File: config.mk
export PLATFORM = asap7
export DESIGN_NAME = display_scan
export DESIGN_NICKNAME = d
export VERILOG_FILES = /design/src/rtl/seg_pkg.sv /design/src/rtl/hex_to_seg.sv /design/src/rtl/display_scan.sv
export SDC_FILE = /design/constraint.sdc
export NUM_CORES = 1
export LEC_CHECK = 0
export BUFFER_PORTS_ARGS = -buffer_cell BUFx3_ASAP7_75t_R
export CAP_MARGIN = 30
export CORE_UTILIZATION = 35
export CORNER = TC
export DETAILED_ROUTE_END_ITERATION = 6
export PLACE_DENSITY = 0.66
export SLEW_MARGIN = 20
export SYNTH_ARGS = -nofsm -noshare
export SYNTH_HDL_FRONTEND = slang
export SYNTH_SLANG_ARGS = --single-unit
File: constraint.sdc
# times in ps, capacitances in fF
create_clock -name clk -period 330 [get_ports clk]
set_input_delay 16.5 -clock clk [delete_from_list [all_inputs] [get_ports clk]]
set_output_delay 16.5 -clock clk [all_outputs]
set_load 0.5 [all_outputs]
File: src/rtl/seg_pkg.sv
// Shared constants, types and the hex-to-segment lookup for the 7-segment display driver.
// Segment vectors are active-low, bit 0 = segment a through bit 6 = segment g.
package seg_pkg;

    localparam logic [6:0] SEG_BLANK = 7'h7F;
    localparam logic [3:0] AN_OFF    = 4'hF;

    typedef logic [1:0] digit_idx_t;

    function automatic logic [6:0] hex_to_seg_f(input logic [3:0] nibble);
        logic [6:0] s;
        s = SEG_BLANK;
        unique case (nibble)
            4'h0: s = 7'b1000000;
            4'h1: s = 7'b1111001;
            4'h2: s = 7'b0100100;
            4'h3: s = 7'b0110000;
            4'h4: s = 7'b0011001;
            4'h5: s = 7'b0010010;
            4'h6: s = 7'b0000010;
            4'h7: s = 7'b1111000;
            4'h8: s = 7'b0000000;
            4'h9: s = 7'b0010000;
            4'hA: s = 7'b0001000;
            4'hB: s = 7'b0000011;
            4'hC: s = 7'b1000110;
            4'hD: s = 7'b0100001;
            4'hE: s = 7'b0000110;
            4'hF: s = 7'b0001110;
            default: s = SEG_BLANK;
        endcase
        return s;
    endfunction

endpackage

File: src/rtl/hex_to_seg.sv
// Combinational hex digit to active-low 7-segment decoder.
module hex_to_seg
    import seg_pkg::*;
(
    input  logic [3:0] nibble,
    output logic [6:0] seg
);

    assign seg = hex_to_seg_f(nibble);

endmodule

File: src/rtl/display_scan.sv
// Four-digit multiplexed 7-segment scanner with frame-shadowed value updates and
// optional leading-zero blanking. All display outputs are registered.
module display_scan
    import seg_pkg::*;
#(
    parameter int unsigned PRESCALE = 100000
) (
    input  logic        clk,
    input  logic        reset,
    input  logic        load,
    input  logic [15:0] value,
    input  logic [3:0]  dp_en,
    input  logic        blank_lz,
    output logic [3:0]  an,
    output logic [6:0]  seg,
    output logic        dp,
    output logic        tick
);

    localparam int unsigned PW = (PRESCALE > 1) ? $clog2(PRESCALE) : 1;
    localparam logic [PW-1:0] PCNT_MAX = PW'(PRESCALE - 1);

    logic [PW-1:0] pcnt_q, pcnt_d;
    digit_idx_t    idx_q, idx_d;
    logic [15:0]   pend_val_q, pend_val_d, act_val_q, act_val_d;
    logic [3:0]    pend_dp_q, pend_dp_d, act_dp_q, act_dp_d;
    logic [3:0]    an_q, an_d;
    logic [6:0]    seg_q, seg_d;
    logic          dp_q, dp_d;

    logic          boundary;
    logic [3:0]    nib;
    logic [6:0]    seg_dec;
    logic          lead_zero;
    logic          blank;

    assign tick     = (pcnt_q == PCNT_MAX);
    assign boundary = tick && (idx_q == 2'd3);

    hex_to_seg u_hex_to_seg (
        .nibble (nib),
        .seg    (seg_dec)
    );

    always_comb begin
        pcnt_d     = tick ? '0 : pcnt_q + 1'b1;
        idx_d      = tick ? idx_q + 2'd1 : idx_q;
        pend_val_d = load ? value : pend_val_q;
        pend_dp_d  = load ? dp_en : pend_dp_q;
        act_val_d  = act_val_q;
        act_dp_d   = act_dp_q;
        // A load coinciding with the frame wrap bypasses pending so it is not lost for a frame.
        if (boundary) begin
            act_val_d = load ? value : pend_val_q;
            act_dp_d  = load ? dp_en : pend_dp_q;
        end
    end

    always_comb begin
        nib       = act_val_q[{idx_q, 2'b00} +: 4];
        lead_zero = 1'b0;
        unique case (idx_q)
            2'd3:    lead_zero = (act_val_q[15:12] == 4'h0);
            2'd2:    lead_zero = (act_val_q[15:8] == 8'h00);
            2'd1:    lead_zero = (act_val_q[15:4] == 12'h000);
            default: lead_zero = 1'b0;
        endcase
        blank = blank_lz && lead_zero;
        if (blank) begin
            an_d  = AN_OFF;
            seg_d = SEG_BLANK;
            dp_d  = 1'b1;
        end else begin
            an_d  = ~(4'b0001 << idx_q);
            seg_d = seg_dec;
            dp_d  = ~act_dp_q[idx_q];
        end
    end

    always_ff @(posedge clk) begin
        if (reset) begin
            pcnt_q     <= '0;
            idx_q      <= '0;
            pend_val_q <= '0;
            pend_dp_q  <= '0;
            act_val_q  <= '0;
            act_dp_q   <= '0;
            an_q       <= AN_OFF;
            seg_q      <= SEG_BLANK;
            dp_q       <= 1'b1;
        end else begin
            pcnt_q     <= pcnt_d;
            idx_q      <= idx_d;
            pend_val_q <= pend_val_d;
            pend_dp_q  <= pend_dp_d;
            act_val_q  <= act_val_d;
            act_dp_q   <= act_dp_d;
            an_q       <= an_d;
            seg_q      <= seg_d;
            dp_q       <= dp_d;
        end
    end

    assign an  = an_q;
    assign seg = seg_q;
    assign dp  = dp_q;

endmodule

* Word level (Yosys, flattened, before mapping) *
Memory sizes are Yosys's and may differ from the RTL's. A register that Yosys moved wholly into a read port is not among the register bits.
Index checks and enable logic that the tools add are counted.
W data, S select, Z words.

operators by class
  $add $sub $neg = 2
  $lt $le $gt $ge = 1
  eq/ne operators = 4
  shifts and indexed selects = 2
  multiplexer cells = 5
  bitwise gates (word level) = 2
  reductions and logical operators = 7

operators by type and width
  operator                 count
  $add A17 B1 Y17 const B  1
  $eq A17 B17 Y1 const B   1
  $mux W16                 1
  $shiftx A16 B5 Y4        1
  $logic_not A12 Y1        1
  $logic_not A8 Y1         1
  $eq A2 B2 Y1 const B     2
  $logic_not A4 Y1         1
  $mux W4                  1
  $not A4 Y4               1
  $reduce_or A2 Y1         2
  $shl A1 B2 Y4 const A    1
  $lt A2 B3 Y1 const B     1
  $pmux W1 S3              1
  $add A2 B1 Y2 const B    1
  $bmux W1 S2              1
  $eq A2 B1 Y1 const B     1
  $logic_and A1 B1 Y1      2
  $mux W1                  1
  $not A1 Y1               1

storage, ports and cells
  register bits after elaboration = 64
  ROM bits = 112
  bits of input ports = 24
  output and inout port bits = 13
  memories = 1

memories
  memory           words  width  rd ports  clocked after memory_dff  write ports  RTL line       text
  (no name shown)  16     7      1         1                         0            seg_pkg.sv:13  unique case (nibble)

* Depth between registers and ports, before layout *
Gate-level depths: netlist of the first run.

  depth in word-level cells = 4
  gate-level depth with buffers = 7

* By module *
From an unflattened synthesis of the first run, not the netlist that was laid out.

second synthesis, totals
  cells, all modules = 359
  area total of the unflattened synthesis = 47.997 um2

by module, submodules not included
  module        times used  cells an instance  area an instance (um2)
  display_scan  1           323                44.527
  hex_to_seg    1           36                 3.470

* Worst setup path before layout of the first run *
Ideal clock, no wire load.

  path kind = register to register
  from = reg pcnt_q[0]
  to = reg pcnt_q[12]
  arrival = 279.5 ps
  data required time = 309.9 ps
  setup slack = 30.4 ps
  stages on the path, launching flop included = 7
  buffers on the path = 1
  cell sequence = DFFHQNx1 -> OR5x1 -> OR5x1 -> BUFx6f -> OR3x1 -> OAI21x1 -> OA211x2

on the way
  longest elaborated chain between the ends = 2
  elaborated cells on any way between the ends = 3
  classes of those cells = 1 x add/sub; 1 x eq/ne; 1 x reduce/logical

ends and longest elaborated chain
  what                                                     RTL line            text
  start, declared                                          display_scan.sv:23  logic [PW-1:0] pcnt_q, pcnt_d;
  start signal, assigned                                   display_scan.sv:92  pcnt_q <= pcnt_d;
  branches (longest 2 deep; another with $add A17 B1 Y17)  n/a

Several ways; the timed one is not identified.
A chain may end at the register's enable or synchronous reset.

* Worst setup path in the final report of the first run *
  from = reg pcnt_q[0]
  to = out tick

on the way
  longest elaborated chain between the ends = 1

ends and longest elaborated chain
  what            RTL line            text
  $eq A17 B17 Y1  display_scan.sv:37  assign tick = (pcnt_q == PCNT_MAX);
  end, declared   display_scan.sv:17  output logic tick

Every way passes these cells.

==> results of run 1 <==
==> sequential cells by signal, summed over array words and instances, names as in the netlist <==
signal and cells:
pcnt_q 17, act_val_q 16, pend_val_q 16, seg 7, act_dp_q 4, an 4, pend_dp_q 4, idx_q 2
dp 1
==> cells in the mapped netlist <==
cell,count
AND4x1,6
XOR2x2,2
AND3x1,11
AOI21x1,1
DFFHQNx1,71
OAI21x1,6
AOI22x1,21
INVx1,52
OR2x2,28
OA211x2,11
BUFx3,1
OA222x2,1
BUFx2,17
OR4x1,5
XNOR2x1,2
OR5x1,3
AO221x1,6
AO21x1,30
AND2x4,2
NAND2x1,32
NOR2x1,5
OA21x2,3
BUFx6f,1
AND5x1,1
MAJx2,1
AOI211x1,5
XNOR2x2,2
AO211x2,4
OR3x1,10
AND2x2,15
==> power groups by stage <==
stage,sequential [mW],clock [mW],combinational (mW)
4_1_cts,0.261,0.203,0.0377
3_5_place_dp,0.271,0,0.0335
5_1_grt,0.261,0.212,0.0396
3_3_place_gp,0.271,0,0.0333
2_1_floorplan,0.271,0,0.0235
6_report,0.261,0.199,0.0373
==> cell usage in the layout (no fill, tap or decap) <==
master,count
DFFHQNx1,71
INVx1,52
BUFx3,44
NAND2x1,32
AO21x1,30
OR2x2,28
AOI22x1,21
BUFx2,20
AND2x2,15
AND3x1,11
OA211x2,11
OR3x1,10
BUFx4,9
AND4x1,6
AO221x1,6
OAI21x1,6
NOR2x1,5
OR4x1,5
AOI211x1,5
AO211x2,4
OR5x1,3
OA21x2,3
XNOR2x1,2
AND2x4,2
XOR2x2,2
XNOR2x2,2
INVx3,2
BUFx10,2
AND5x1,1
MAJx2,1
OA222x2,1
AOI21x1,1
INVx5,1
BUFx24,1
==> per-layer routing <==
metal  share of wire (%)  track usage, %  vias to the layer above
M1                     -               -                     1306
M2                    45            12.6                     1550
M3                    44            9.65                      126
M4                   7.2            1.66                       26
M5                   4.1            2.77                        0
M6                     0               0                        0
M7                     0               0                        -
==> worst min-delay path: stages <==
cell and delay (ps):
BUFx2 15, BUFx3 16, NAND2x1 8, AO21x1 21, INVx1 8
==> per-stage QoR <==
step | std cells | util, %
final | 499 | 42.4
after global routing | 499 | 42.4
after CTS | 499 | 42.4
after detailed placement | 464 | 39.7
after global placement | 464 | 39.7
after floorplan | 355 | -
==> cell type report <==
cell class                 instances  area (um2)
clock buffer                      12        1.76
clock inverter                     3       0.248
fill                             644        75.5
inverter                          52        2.27
multi-input combinational        213        22.8
sequential                        71        20.7
tap                               84        2.45
timing repair buffer              64        5.31
==> logic make-up (layout without fill, tap and decap cells) <==
logic type / Yosys count / after routing / share of synthesized area, %
and+or+nand+nor: 118 / 118 / 22.7
AOI/OAI and AO/OA: 88 / 88 / 23.2
DFF: 71 / 71 / 43.8
buffers and inverters: 71 / 131 / 7.93
xor gates and xnor gates: 6 / 6 / 2.10
adders and majority gates: 1 / 1 / 0.278
==> final timing paths <==
check	to	slack [ps]	depth (start not counted)
worst max-delay path	tick	18	5
worst max register to register	pcnt_q[15]$_SDFF_PP0_	22	5
worst min register to register	act_dp_q[2]$_SDFFE_PP0P_	52	1
worst min-delay path	pend_val_q[7]$_SDFF_PP0_	6	5
==> impl.org, run 1 <==
** Critical path
- The critical path is of the reg2out type.
- The startpoint identified for the worst register-to-register timing path is pcnt_q[0]$_SDFF_PP0_.
- Crit-path max FO :: 6
- The worst setup path is launched from a flop.
- The critical path starts at pcnt_q[0]$_SDFF_PP0_.
- Max stage delay cell, worst path :: DFFHQNx1
- In this design, the stage delay of the slowest critical-path cell is 69 ps.
- Cell type with the highest occurrence count on the critical path :: BUFx3
- In this design, the largest share of critical-path delay is due to simple AND/OR/NAND/NOR gates.
- Worst EP required :: 314 ps
- Together, buffers and inverters on the worst path number 3.
- Worst path cell trace :: OR5x1 -> INVx1 -> AND4x1 -> BUFx3 -> BUFx3
- At the worst endpoint, the arrival time is 295 ps.
- The worst setup path is captured at an output port.

** Timing
- After routing, the total negative slack on setup checks comes to 0 ps.
- At the pin with the least slew margin, the transition time is 114 ps.
- Max frequency :: 3.21 GHz
- Setup violators final :: 0
- Time the worst path needs with I/O delays and setup :: 312 ps
- Clock Skew :: 3.89 ps
- Headroom to the max-slew limit came out at 64.5%.
- After layout, the worst setup slack is 18.4 ps.
- Count of endpoints failing hold in the final timing report :: 0
- After layout, the worst path uses 94.4% of the clock period.
- RSZ-0062 raised after global routing :: no
- Post-route worst hold slack :: 6.45 ps
- Slew Limit Fails :: 0

** GRT
- The total overflow left after global routing is 0.
- Wire length of the first global-routing pass :: 1.29 mm
- GRT Util Overall :: 5.41%
- Maximum number of pins on one net before global-route repair :: 41
- Vias in the first global route :: 2,950

** Pwr
- Dividing total power by cell area gives a power density of 8960 mW/mm2.
- Of the total power, combinational logic draws 7.5%.
- Total Power :: 497 uW
- Of the total power, the share spent switching nets is 22.2%.
- Net switching power :: 111 uW
- Across the VDD grid, the largest voltage drop is 2800 uV.
- The internal power of the cells totals 387 uW.
- Of the total power, the clock network draws 40.1%.
- Leakage power :: 52.2 nW
- Sequential power share :: 52.4%

** Die
- Full die area :: 185 um2
- From left edge to right edge, the die measures 13.6 um.
- Initial core utilization :: 36.0%
- Core Footprint :: 131 um2
- The floorplan step set the die height to 13.6 um.
- I/O Pins :: 37
- Number of core rows :: 42

** Min path
- Classification of the worst-slack hold path :: in2reg
- Startpoint of the tightest hold check path :: value[7]

** Synth
- Net Count, Synth :: 379
- For this run, the number of Yosys warnings is 1.
- Register area share after synthesis :: 43.8%
- Synthesis handed over a netlist of 355 instances.
- Count of different cell masters after synthesis :: 30
- Most area-hungry cell type in the Yosys netlist :: DFFHQNx1
- In the post-synthesis netlist, the biggest area contributors are DFFHQNx1 44%, AOI22x1 6.5%, NAND2x1 5.9%.
- The synthesized netlist occupies a cell area of 47.2 um2.
- The synthesized design contains 71 register bits.
- Yosys top cell area share :: 43.8%
- Mean cell area of the mapped netlist :: 0.133 um2

** Placed design
- PortBufs :: 36
- Post-place setup slack :: 26.6 ps
- GPL Wtd Cong :: 0.528
- Placed Instance Area :: 52.1 um2
- Detailed placement finished with a half-perimeter wire length of 537 um.

** Clock tree
- Number of buffers inserted by hold repair at cts :: 20
- In this run the clock root is driven by a BUFx4.
- The clock drives 71 sinks.
- Clock-pin transition on the worst setup and hold timing paths :: 23 ps
- Total CTS buffers :: 9
- Post CTS Setup Buffer Count :: 0
- For the worst-skew pair, the clock arrives at the later sink with an insertion delay of 63 ps.
- Post-CTS Resized :: 0
- H-tree depth reported by CTS :: 3
- Clock tree from TritonCTS :: built
- The clock passes through at most 2 buffers.

** Drt
- Total length of routed wires :: 735 um
- Dividing the detail-routed wire length by the instance count gives 1.47 um.
- Via count of the routed design :: 3,008
- Total length of routed M4 wires :: 53 um
- In this run, the number of DRC markers left after iteration 0 of detailed routing was 109.
- DR pass1 iterations :: 4
- Routed via count divided by cell count :: 6.03
- Detailed-routed wire length on M3 :: 320 um
- M2 layer wirelength in the final routing :: 331 um
- DR DRC count :: 0
- ANT nets after route :: 0

** Finish
- After routing the design area is 55.5 um2.
- For this run, the post-layout net count is 435.
- Relative to the synthesized area, the layout overhead comes to 17.6%.
- Share of cells above drive strength 1 :: 35.7%
- Inserted Diodes :: 0

** Run
- Count of maximum capacitance violations :: 0

** Run status
- Status :: finished, final reports clean
(Power assumes the default switching activity.)
==> run 2, diff against run 1 <==
--- a/config.mk
+++ b/config.mk
@@ -5,12 +5,12 @@
 export SDC_FILE = /design/constraint.sdc
 export NUM_CORES = 1
 export LEC_CHECK = 0
-export BUFFER_PORTS_ARGS = -buffer_cell BUFx3_ASAP7_75t_R
 export CAP_MARGIN = 30
 export CORE_UTILIZATION = 35
 export CORNER = TC
 export DETAILED_ROUTE_END_ITERATION = 6
-export PLACE_DENSITY = 0.66
+export DONT_BUFFER_PORTS = 1
+export PLACE_DENSITY = 0.63
 export SLEW_MARGIN = 20
 export SYNTH_ARGS = -nofsm -noshare
 export SYNTH_HDL_FRONTEND = slang
==> run 2 against run 1 <==
Effect of this change: worst hold slack lost 1.6 ps; critical path type is now reg2reg; maximum frequency grew 0.30%; flip-flop and latch count unchanged; largest cell class unchanged; core utilization increased by 1.3 points; clock skew grew 1.7 ps.
==> impl.org, run 2 (synthesized netlist as in run 1, its figures left out) <==
** Pwr
- Leakage power :: 54.0 nW
- Maximum VDD drop :: 2340 uV
- Sequential power share :: 50.4%
- Total Power :: 517 uW
- For this design the ratio of total power to cell area is 9030 mW/mm2.
- Net switching share of the total power :: 21.7%
- Internal power comes to 405 uW.
- Net switching power :: 112 uW
- Combinational cell fraction of total power :: 8.0%
- The share of total power dissipated in the clock network is 41.6%.

** Run
- The tool flagged a number of max-cap violations equal to 0.

** Drt
- Total length of routed wires :: 831 um
- ANT nets after route :: 0
- In the routed design, unresolved DRC markers number 0.
- Wirelength per Cell :: 1.57 um
- The routed layout has 3,192 vias.
- The first TritonRoute pass finished after 3 iterations.
- For this block, the initial DRC count from the detailed router was 105.
- In the routed layout, each cell is associated on average with a via count of 6.05.

** Placed design
- At the end of routability-driven placement, the weighted congestion stood at 0.532.
- After detailed placement, the total cell area comes to 48.8 um2.
- The wire-length estimate of the detail-placed layout is 543 um.
- PortBufs :: 0
- In this run, placement finished with an instance count of 427.
- Post-place setup slack :: 28.1 ps

** Clock tree
- The tree is rooted in a BUFx4.
- Clock-pin transition on the worst setup and hold timing paths :: 23 ps
- H-tree depth reported by CTS :: 3
- Total CTS buffers :: 9
- Once the clock tree was built, the setup fixing pass inserted 0 buffers.
- CTS saw 71 sinks.
- TritonCTS built the clock tree.
- Number of buffers inserted by hold repair at cts :: 85
- The later pin in the worst-skew pair is clocked with a latency of 65 ps.
- Maximum buffer depth of the clock tree :: 2
- In this run, post-CTS repair resized a total of 0 instances.

** Die
- I/O Pins :: 37
- Core Footprint :: 131 um2
- For this configuration, the core starts out at a cell density of 36.0%.
- Full die area :: 185 um2
- Row generation in the floorplan step produced 42 rows.
- Die Y :: 13.6 um
- Die extent in x :: 13.6 um

** Timing
- Worst-case headroom to the max-slew limit :: 62.1%
- For the pin with the worst max-slew slack, the measured transition is 121 ps.
- Time the worst path needs with I/O delays and setup :: 311 ps
- Count of endpoints failing hold in the final timing report :: 0
- Timing would allow up to 3.22 GHz.
- Setup violators final :: 0
- Slew Limit Fails :: 0
- Across the routed clock network, the largest skew measured is 5.57 ps.
- Setup slack closes at 19.4 ps.
- RSZ-0062 raised after global routing :: no
- Of the available clock period, the critical path in the final layout requires 94.1%.
- Adding up every negative setup slack in the final design gives 0 ps.

** GRT
- Wire length of the first global-routing pass :: 1.40 mm
- The total overflow left after global routing is 0.
- Vias in the first global route :: 3,164
- In the global route stage, overall resource usage came out at 5.95%.
- Entering global routing, the biggest net connects 30 pins.

** Critical path
- Crit-path max FO :: 15
- CP Capture Type :: flop
- The worst setup path is of the reg2reg kind.
- Worst EP required :: 390 ps
- Data arrives at the worst endpoint at 370 ps.
- The worst setup path is launched from a flop.

** Finish
- Commonest non-fill, non-tap cells in the layout :: 86 x BUFx2, 71 x DFFHQNx1, 52 x INVx1
- After the flow finishes, the layout carries non-filler instances totaling 528.
- The register with the most flip-flops in the final layout is pcnt_q.
- Most common cell after layout, fill and taps aside :: BUFx2
- The number of antenna diodes in the final layout is 0.
- Final cell area excluding filler cells :: 57.2 um2
- Share of cells above drive strength 1 :: 39.9%
- Filler Cell Count :: 646
- Relative to the synthesized area, the layout overhead comes to 21.2%.
- At the end of the flow, the number of nets in the layout was 463.
- Top Registers :: pcnt_q: 17 flops, act_val_q: 16 flops, pend_val_q: 16 flops
- Flip-flop count of the largest register, all copies and words added :: 17

** Run status
- Status :: finished, final reports clean

** Min path
- The worst hold path belongs to the class in2reg.
-- run 2: changes by cell type in the layout (fill, tap and decap cells not counted), sizes merged --
cell  delta
BUF     +30
INV      -1
-- run 2: final timing paths --
path                            startpoint                        end  slack, ps  depth (start not counted)
setup / recovery      pcnt_q[1]$_SDFF_PP0_      pcnt_q[15]$_SDFF_PP0_         19                          5
hold / removal                        load  act_val_q[8]$_SDFFE_PP0P_          5                          4
setup reg to reg      pcnt_q[1]$_SDFF_PP0_      pcnt_q[15]$_SDFF_PP0_         19                          5
hold reg to reg   act_dp_q[2]$_SDFFE_PP0P_   act_dp_q[2]$_SDFFE_PP0P_         52                          1
-- run 2: per-stage QoR --
| stage | hold WS, ps | util, % |
|---|---|---|
| CTS | 0.583 | 43.7 |
| detailed placement | 36.2 | 37.3 |
| floorplan | 33.2 | - |
| global route | 1.98 | 43.7 |
| finish | 4.81 | 43.7 |
| global placement | 36.1 | 37.3 |
-- run 2: final cells by class --
cell class | instances | area (um2) | area share, %
Tap cell | 84 | 2.45 | 4.28
Inverter | 52 | 2.27 | 3.97
Clock inverter | 2 | 0.175 | 0.306
Clock buffer | 14 | 2.04 | 3.57
Multi-Input combinational cell | 213 | 22.8 | 39.8
Timing Repair Buffer | 92 | 6.81 | 11.9
Sequential cell | 71 | 20.7 | 36.2
-- run 2: power by group through the flow --
stage               registers (mW)  clock network, mW  logic [mW]
floorplan                    0.271                  0      0.0235
CTS                          0.261              0.217      0.0409
detailed placement           0.271                  0      0.0215
finish                       0.261              0.215      0.0414
global route                 0.261              0.226      0.0437
global placement             0.271                  0      0.0214
-- run 2: metal layers --
layer,wire [um],GRT usage [%]
M7,0,0
M5,27,2.49
M3,398,11.6
M2,353,12.8
M6,0,0
M4,52,2.30
-- run 2: critical path: stages (launching register included) --
cell and delay (ps):
DFFHQNx1 67, OR5x1 65, INVx1 20, AND4x1 38, NOR2x1 48, OA211x2 66
